## src/rtl/div32x16_seq.sv

```systemverilog
// Sequential restoring divider: one quotient bit per clock, MSB first.
// Results and status flags are registered and held from done until the next accepted start.
module div32x16_seq #(
  parameter int DIVIDEND_W = 32,
  parameter int DIVISOR_W  = 16
) (
  input  logic                  clk,
  input  logic                  reset,
  input  logic                  start,
  input  logic [DIVIDEND_W-1:0] dividend,
  input  logic [DIVISOR_W-1:0]  divisor,
  output logic                  busy,
  output logic                  done,
  output logic [DIVIDEND_W-1:0] quotient,
  output logic [DIVISOR_W-1:0]  remainder,
  output logic                  div_by_zero,
  output logic                  q_ovf
);

  localparam int CNT_W = (DIVIDEND_W > 1) ? $clog2(DIVIDEND_W) : 1;
  localparam logic [CNT_W-1:0] LAST_CNT = CNT_W'(DIVIDEND_W - 1);

  typedef enum logic [1:0] {
    IDLE = 2'd0,
    CALC = 2'd1,
    DONE = 2'd2
  } state_t;

  state_t                state_q, state_d;
  logic [CNT_W-1:0]      cnt_q, cnt_d;
  logic [DIVIDEND_W-1:0] shq_q, shq_d;   // dividend bits leave at the MSB, quotient bits enter at the LSB
  logic [DIVISOR_W-1:0]  dvs_q, dvs_d;
  logic [DIVISOR_W:0]    part_q, part_d;
  logic                  zero_q, zero_d;
  logic                  busy_q, busy_d;
  logic                  done_q, done_d;
  logic [DIVIDEND_W-1:0] quo_q, quo_d;
  logic [DIVISOR_W-1:0]  rem_q, rem_d;
  logic                  dbz_q, dbz_d;
  logic                  ovf_q, ovf_d;

  logic [DIVISOR_W:0]    part_sh_s;
  logic [DIVISOR_W:0]    part_nx_s;
  logic [DIVIDEND_W-1:0] shq_nx_s;
  logic                  ge_s;

  function automatic logic upper_nonzero(input logic [DIVIDEND_W-1:0] q);
    upper_nonzero = ((q >> DIVISOR_W) != {DIVIDEND_W{1'b0}});
  endfunction

  // One restoring step: shift in the next dividend bit, subtract when it fits.
  always_comb begin
    part_sh_s = {part_q[DIVISOR_W-1:0], shq_q[DIVIDEND_W-1]};
    ge_s      = (part_sh_s >= {1'b0, dvs_q});
    if (ge_s) begin
      part_nx_s = part_sh_s - {1'b0, dvs_q};
    end else begin
      part_nx_s = part_sh_s;
    end
    shq_nx_s = {shq_q[DIVIDEND_W-2:0], ge_s};
  end

  // Next-state, datapath and result capture.
  always_comb begin
    state_d = state_q;
    cnt_d   = cnt_q;
    shq_d   = shq_q;
    dvs_d   = dvs_q;
    part_d  = part_q;
    zero_d  = zero_q;
    quo_d   = quo_q;
    rem_d   = rem_q;
    dbz_d   = dbz_q;
    ovf_d   = ovf_q;
    case (state_q)
      IDLE: begin
        if (start) begin
          state_d = CALC;
          shq_d   = dividend;
          dvs_d   = divisor;
          part_d  = {(DIVISOR_W+1){1'b0}};
          cnt_d   = {CNT_W{1'b0}};
          zero_d  = (divisor == {DIVISOR_W{1'b0}});
        end else begin
          state_d = IDLE;
        end
      end
      CALC: begin
        // A zero divisor spends a single CALC cycle so that both paths report on the DONE-entry edge.
        if (zero_q) begin
          state_d = DONE;
          quo_d   = {DIVIDEND_W{1'b1}};
          rem_d   = shq_q[DIVISOR_W-1:0];
          dbz_d   = 1'b1;
          ovf_d   = 1'b1;
        end else begin
          shq_d  = shq_nx_s;
          part_d = part_nx_s;
          cnt_d  = cnt_q + CNT_W'(1);
          if (cnt_q == LAST_CNT) begin
            state_d = DONE;
            quo_d   = shq_nx_s;
            rem_d   = part_nx_s[DIVISOR_W-1:0];
            dbz_d   = 1'b0;
            ovf_d   = upper_nonzero(shq_nx_s);
          end else begin
            state_d = CALC;
          end
        end
      end
      DONE:    state_d = IDLE;
      default: state_d = IDLE;
    endcase
    busy_d = (state_d != IDLE);
    done_d = (state_d == DONE);
  end

  // State and output registers.
  always_ff @(posedge clk or posedge reset) begin
    if (reset) begin
      state_q <= IDLE;
      cnt_q   <= {CNT_W{1'b0}};
      shq_q   <= {DIVIDEND_W{1'b0}};
      dvs_q   <= {DIVISOR_W{1'b0}};
      part_q  <= {(DIVISOR_W+1){1'b0}};
      zero_q  <= 1'b0;
      busy_q  <= 1'b0;
      done_q  <= 1'b0;
      quo_q   <= {DIVIDEND_W{1'b0}};
      rem_q   <= {DIVISOR_W{1'b0}};
      dbz_q   <= 1'b0;
      ovf_q   <= 1'b0;
    end else begin
      state_q <= state_d;
      cnt_q   <= cnt_d;
      shq_q   <= shq_d;
      dvs_q   <= dvs_d;
      part_q  <= part_d;
      zero_q  <= zero_d;
      busy_q  <= busy_d;
      done_q  <= done_d;
      quo_q   <= quo_d;
      rem_q   <= rem_d;
      dbz_q   <= dbz_d;
      ovf_q   <= ovf_d;
    end
  end

  assign busy        = busy_q;
  assign done        = done_q;
  assign quotient    = quo_q;
  assign remainder   = rem_q;
  assign div_by_zero = dbz_q;
  assign q_ovf       = ovf_q;

endmodule

```

## config.mk

```make
export PLATFORM = ihp-sg13g2
export DESIGN_NAME = div32x16_seq
export DESIGN_NICKNAME = d
export VERILOG_FILES = /design/src/rtl/div32x16_seq.sv
export SDC_FILE = /design/constraint.sdc
export NUM_CORES = 1
export LEC_CHECK = 0
export ABC_AREA = 1
export BUFFER_PORTS_ARGS = -buffer_cell sg13g2_buf_2
export CELL_PAD_IN_SITES_DETAIL_PLACEMENT = 1
export CELL_PAD_IN_SITES_GLOBAL_PLACEMENT = 2
export CORE_MARGIN = 22
export CORE_UTILIZATION = 37
export CTS_BUF_LIST = sg13g2_buf_16
export DETAILED_ROUTE_END_ITERATION = 8
export PLACE_DENSITY_LB_ADDON = 0.1
export SLEW_MARGIN = 20
export SYNTH_ARGS = -nofsm -noshare
export SYNTH_HDL_FRONTEND = slang
export SYNTH_SLANG_ARGS = --single-unit
export TNS_END_PERCENT = 10
```

## constraint.sdc

```tcl
create_clock -name clk -period 2.76 [get_ports clk]
set_input_delay 0 -clock clk [delete_from_list [all_inputs] [get_ports clk]]
set_output_delay 0 -clock clk [all_outputs]
set_load 0.01 [all_outputs]
```

==> flow_metrics.tcl, run 1 <==
set metrics [dict create \
    yosysSeqAreaShare_pct 54.3 \
    wl_per_cell_um 27.7 \
    relSlewSlack_pct 87.8 \
    cts.sinks 123 \
    skew_ns 0.00513 \
    setup_viol 0 \
    reg2reg_depth 25 \
    drv_fanout 1 \
    worstPathArrival_ns 2.52 \
    grt_overflow_total 0 \
    fin_crit_ns 2.36 \
    critPathMostFrequentCell "nand2_2" \
    maxCapViolCount 0 \
    cts_setup_buffers 0 \
    ctsResizeCount 0 \
    dr_wl_metal4_um 246 \
    grt_max_degree 17 \
    drtIter0Drc 192 \
    slew_viol_final 0 \
    violations "max-fanout violations" \
    critical_path_required_ns 2.92 \
    holdCritStartpoint "dividend[27]" \
    r2r_setup_slack_ns 0.40 \
    layout_worst_path_cycle_share_pct 85.5 \
    numCtsBuffers 49 \
    port_buffers 102 \
    cts.htree.levels 5 \
    vias 5511 \
    end_kind "register" \
    firstDrtPassIters 4 \
    gr-usage-all-layers_pct 7.73 \
    metal2_length_um 15400 \
    post-place-ws_ns 0.406 \
    slowest_delay_ns 0.23 \
    die_w_um 217 \
    crit_family "simple AND/OR/NAND/NOR gates" \
    yosysWarnings 1 \
    grt_setup_unrepaired "false" \
    slowest_stage "buf_1" \
    ant_nets 0 \
    cts_tree "built" \
    critPathBufInv 2 \
    die_h_um 217 \
    cts_root_buffer "buf_16" \
    coreArea_um2 29400 \
    syn-instance-count 729 \
    synth_top_area_share_pct 54.3 \
    cp_max_fo 8 \
    clkLatencyLatePin_ns 0.28 \
    wl_metal3_um 11100 \
    layout-drive-gt1-share_pct 19.0 \
    antenna_cells 0 \
    syn_nets 780 \
    syn_area_per_cell_um2 15.2 \
    start_util_pct 37.8 \
    status "finished, violations left" \
    worst_slew_pin_slew_ns 0.305 \
    start_kind "register" \
    wirelength_um 26800 \
    grt_pass1_vias 6072 \
    tns_ns 0 \
    fin_util_pct 51.9 \
    tap-cell-count 0 \
    post-dp-hpwl_um 20200 \
    drc_errors 0 \
    clockBufferDepth 3 \
    grt_first_pass_wirelength_um 42400 \
    rows 45 \
    dieArea_um2 47200 \
    finalPower_uw 10200 \
    hold_path.class "in2reg" \
    synth_top_area_cell "dfrbpq_1" \
    worstSetupPathType "reg2reg" \
    max_freq_ghz 0.424 \
    antenna_found_initial 0 \
    synth_area_leaders "dfrbpq_1 54%, nand2_1 8.6%, o21ai_1 8.2%" \
    r2r-end "remainder[1]$_DFFE_PP0P_" \
    min_to "shq_q[27]$_DFFE_PP0P_" \
    yosys.cell_types.count 25 \
    final.setup.worst_slack_ns 0.401 \
    power_density_nw_per_um2 667 \
    ioPinCount 103 \
    gp_congestion 0.529 \
    clk_pin_slew_worst_paths_ns 0.02 \
    timing.rr.start "part_q[0]$_DFFE_PP0P_" \
    leakage_uw 0.925 \
    min_path_cells 5 \
    area_growth_pct 37.2 \
    finalNetCount 1013 \
    synth_seq_cells 123 \
    finalHoldViolations 0 \
    peakVddDrop_uv 13000 \
    synthesis.area_um2 11100 \
    viasPerCell 5.71 \
]
==> worst max path at each step <==
stage,cells after the start,to,slack (ns),from
global placement,25,remainder[1]$_DFFE_PP0P_,0.50,part_q[0]$_DFFE_PP0P_
global route,25,remainder[4]$_DFFE_PP0P_,0.16,part_q[0]$_DFFE_PP0P_
finish,25,remainder[1]$_DFFE_PP0P_,0.40,part_q[0]$_DFFE_PP0P_
CTS,25,remainder[1]$_DFFE_PP0P_,0.40,part_q[0]$_DFFE_PP0P_
floorplan,1,busy$_DFF_PP0_,0.45,reset
detailed placement,25,remainder[3]$_DFFE_PP0P_,0.41,part_q[0]$_DFFE_PP0P_
==> registers in the layout (all words and copies together) (netlist names) <==
| register | cells |
|---|---|
| zero_q | 1 |
| remainder | 16 |
| quotient | 32 |
| state_q | 1 |
| done | 1 |
| cnt_q | 5 |
| q_ovf | 1 |
| shq_q | 32 |
| part_q | 16 |
| div_by_zero | 1 |
| busy | 1 |
| dvs_q | 16 |
==> final cells by class <==
class / count / area [um^2]
Fill cell: 1953 / 14200
Sequential cell: 123 / 6030
Multi-Input combinational cell: 460 / 4150
Clock buffer: 49 / 2220
Timing Repair Buffer: 220 / 2210
Inverter: 108 / 604
Clock inverter: 5 / 27.2
==> power by group <==
| part | total, uW | internal (uW) | switching (uW) |
|---|---|---|---|
| Combinational | 2910 | 1140 | 1770 |
| Sequential | 3840 | 3550 | 295 |
| Clock | 3420 | 2570 | 844 |
| Total | 10200 | 7260 | 2910 |
==> layout by cell type (no fill, tap or decap), drive strengths merged <==
cell / count
buf: 222
nand2: 157
dfrbpq: 123
inv: 113
o21ai: 101
a21oi: 54
dlygate4sd3: 47
nor2: 45
a22oi: 34
nand2b: 13
nand3: 12
xnor2: 10
mux2: 8
nor2b: 6
nand4: 6
xor2: 5
nor4: 5
nand3b: 1
and2: 1
nor3: 1
a21o: 1
==> worst reg2reg max path, stage by stage (launching register included) <==
cell and delay (ns):
dfrbpq_1 0.21, nor2_2 0.06, o21ai_1 0.15, nand2_2 0.08, nand2_2 0.05, nand2_2 0.05
nand3_1 0.07, nand3_1 0.13, nand2_2 0.06, nand3_1 0.11, nand2_2 0.06, nand3_1 0.09
nand2_2 0.06, nand2_2 0.05, nand2_2 0.04, nand2_2 0.05, nand2_2 0.05, nand2_2 0.05
nand2_2 0.08, buf_1 0.20, buf_1 0.23, nand2_2 0.07, o21ai_1 0.06, nand2_1 0.08
nand2_1 0.04, o21ai_1 0.05
==> stage by stage <==
stage               hold slack, ns  area, um^2  cells
CTS                        0.00580       15200    965
detailed placement           0.203       12200    864
finish                      0.0143       15200    965
global route                0.0202       15200    965
floorplan                    0.114       11100    729
global placement             0.191       12200    864
==> cells by family after synthesis <==
logic type | synth area share, %
AO/OA/AOI/OAI | 16.1
XOR/XNOR | 1.96
multiplexers | 1.31
flip-flops | 54.3
buffers and inverters | 8.36
AND/OR/NAND/NOR | 18.0
==> what timing repair did <==
item	4_1_cts	5_1_grt
hold buffers	47	0
endpoints found under the hold margin	48	0
endpoints found under the setup margin	0	0
==> synth_stat cells, drive strengths merged <==
| library cell | n |
|---|---|
| a22oi | 34 |
| nor4 | 5 |
| nor2 | 45 |
| nor2b | 6 |
| o21ai | 101 |
| buf | 38 |
| a21oi | 54 |
| xnor2 | 10 |
| nand4 | 6 |
| nand2 | 157 |
| a21o | 1 |
| nor3 | 1 |
| mux2 | 8 |
| xor2 | 5 |
| nand3 | 12 |
| inv | 108 |
| nand2b | 13 |
| and2 | 1 |
| dfrbpq | 123 |
| nand3b | 1 |
==> metal layers <==
metal	track usage [%]	vias up	part of all wire (%)
Metal5	0	-	0
Metal4	0	0	0.92
Metal3	11.5	40	42
Metal2	20.5	2543	58
Metal1	-	2928	-
No activity file was read; power rests on OpenSTA's default activity.
==> run 2: changes to the inputs <==
- CELL_PAD_IN_SITES_DETAIL_PLACEMENT: 1 -> default
- CELL_PAD_IN_SITES_GLOBAL_PLACEMENT: 2 -> default
- CORE_UTILIZATION: 37 -> 50
- PLACE_DENSITY: default -> 0.77
- PLACE_DENSITY_LB_ADDON: 0.1 -> default
==> flow_metrics.tcl, run 2 (same netlist as run 1, synthesis figures left out) <==
set metrics [dict create \
    drc_errors 0 \
    cts_root_buffer "buf_16" \
    firstDrtPassIters 5 \
    worstPathArrival_ns 2.58 \
    p_int_uw 7250 \
    cp_max_fo 8 \
    dieArea_um2 37300 \
    violations "max-fanout violations" \
    final_cell_mix "132 x nand2_1, 123 x dfrbpq_1, 110 x inv_1" \
    hold_path.class "in2reg" \
    drv_fanout 1 \
    multi_input_area_um2 4150 \
    placed_cells_incl_taps 861 \
    maxCapViolCount 0 \
    slew_viol_final 0 \
    grt_first_pass_wirelength_um 38600 \
    clk_pin_slew_worst_paths_ns 0.02 \
    cts_setup_buffers 0 \
    gp_congestion 0.526 \
    start_kind "register" \
    wirelength_um 25000 \
    final.setup.worst_slack_ns 0.339 \
    area_growth_pct 37.3 \
    ctsResizeCount 0 \
    fin_area_um2 15300 \
    grt_setup_unrepaired "false" \
    cts_tree "built" \
    leakage_uw 0.575 \
    max_freq_ghz 0.413 \
    port_buffers 102 \
    gr-usage-all-layers_pct 9.16 \
    cts.htree.levels 5 \
    worst_slew_pin_slew_ns 0.276 \
    die_h_um 193 \
    viasPerCell 5.97 \
    rows 39 \
    fin_crit_ns 2.42 \
    finalHoldViolations 0 \
    layout_worst_path_cycle_share_pct 87.7 \
    numCtsBuffers 49 \
    worstSetupPathType "reg2reg" \
    start_util_pct 50.6 \
    p_sw_share_pct 28.5 \
    pwr-share-comb_pct 28.4 \
    grt_overflow_total 0 \
    hold_buffers 49 \
    fillerInstances 932 \
    post-place-ws_ns 0.428 \
    tap-cell-count 0 \
    end_kind "register" \
    tns_ns 0 \
    coreArea_um2 21900 \
    setup_viol 0 \
    clockBufferDepth 3 \
    final_common_cell "nand2_1" \
    layout-drive-gt1-share_pct 18.9 \
    stdcell_count 964 \
    ant_nets 0 \
    power_switching_uw 2890 \
    critical_path_required_ns 2.92 \
    finalNetCount 1012 \
    post-dp-hpwl_um 16900 \
    skew_ns 0.00846 \
    die_w_um 193 \
    fin_util_pct 69.5 \
    ioPinCount 103 \
    wl_per_cell_um 25.9 \
    drtIter0Drc 315 \
    antenna_found_initial 0 \
    grt_pass1_vias 5652 \
    grt_max_degree 17 \
    cts.sinks 123 \
    peakVddDrop_uv 5150 \
    vias 5755 \
    power_density_nw_per_um2 665 \
    pwr-share-seq_pct 37.9 \
    relSlewSlack_pct 89.0 \
    postPlaceCellArea_um2 12200 \
    p_clk_share_pct 33.7 \
    status "finished, violations left" \
    clkLatencyLatePin_ns 0.29 \
    antenna_cells 0 \
    seq_area_um2 6030 \
]
## run 2: cell count changes in the layout (fill, tap and decap cells not counted)
cell           previous run  this run
buf_1                    70        68
dlygate4sd3_1            47        49
buf_2                   103       102
## run 2: layout make-up
class,instances,area share (%)
clock buffers,49,14.6
clock inverters,5,0.178
inverters,108,3.96
multi-input cells,460,27.2
flip-flops and latches,123,39.5
repair buffers,219,14.5
## run 2: per-stage QoR
stage          power [uW]  hold slack (ns)
2_1_floorplan        5830            0.114
3_3_place_gp         6490            0.187
3_5_place_dp         6560            0.187
4_1_cts             10100          0.00777
5_1_grt             10600           0.0130
6_report            10100          0.00962
## run 2: final timing paths
kind                       cells after the start                     start                       end  slack [ns]
setup / recovery                              25     part_q[0]$_DFFE_PP0P_  remainder[4]$_DFFE_PP0P_        0.34
hold / removal                                 5              dividend[22]     shq_q[22]$_DFFE_PP0P_        0.01
setup reg to reg                              25     part_q[0]$_DFFE_PP0P_  remainder[4]$_DFFE_PP0P_        0.34
hold reg to reg                                2  quotient[26]$_DFFE_PP0P_  quotient[26]$_DFFE_PP0P_        0.29
max in group asynchronous                      5                     reset     part_q[5]$_DFFE_PP0P_        1.92
min in group asynchronous                      2                     reset      shq_q[0]$_DFFE_PP0P_        0.08
## run 2: critical path, stage by stage, from the launching register on
cell and delay [ns]:
dfrbpq_1 0.22, nor2_2 0.07, o21ai_1 0.17, nand2_2 0.08, nand2_2 0.05, nand2_2 0.05, nand3_1 0.07, nand3_1 0.13
nand2_2 0.06, nand3_1 0.11, nand2_2 0.05, nand3_1 0.09, nand2_2 0.06, nand2_2 0.05, nand2_2 0.05, nand2_2 0.05
nand2_2 0.04, nand2_2 0.05, nand2_2 0.09, buf_1 0.20, buf_1 0.24, nand2_2 0.07, o21ai_1 0.06, nand2_1 0.09
nand2_1 0.05, o21ai_1 0.04
## run 2: power groups by stage
stage	clock network (uW)	registers, uW	logic (uW)
CTS	3410	3840	2830
global route	3520	3890	3210
floorplan	0	3840	1990
finish	3420	3850	2880
global placement	0	3820	2670
detailed placement	0	3840	2720
## run 2: metal layers
layer	share of wire, %	wire (um)	up-vias	track usage [%]
Metal2	57	14200	2655	25.2
Metal4	4.0	1000	0	0.318
Metal3	39	9720	172	12.7
Metal5	0	0	-	0
Metal1	-	-	2928	-
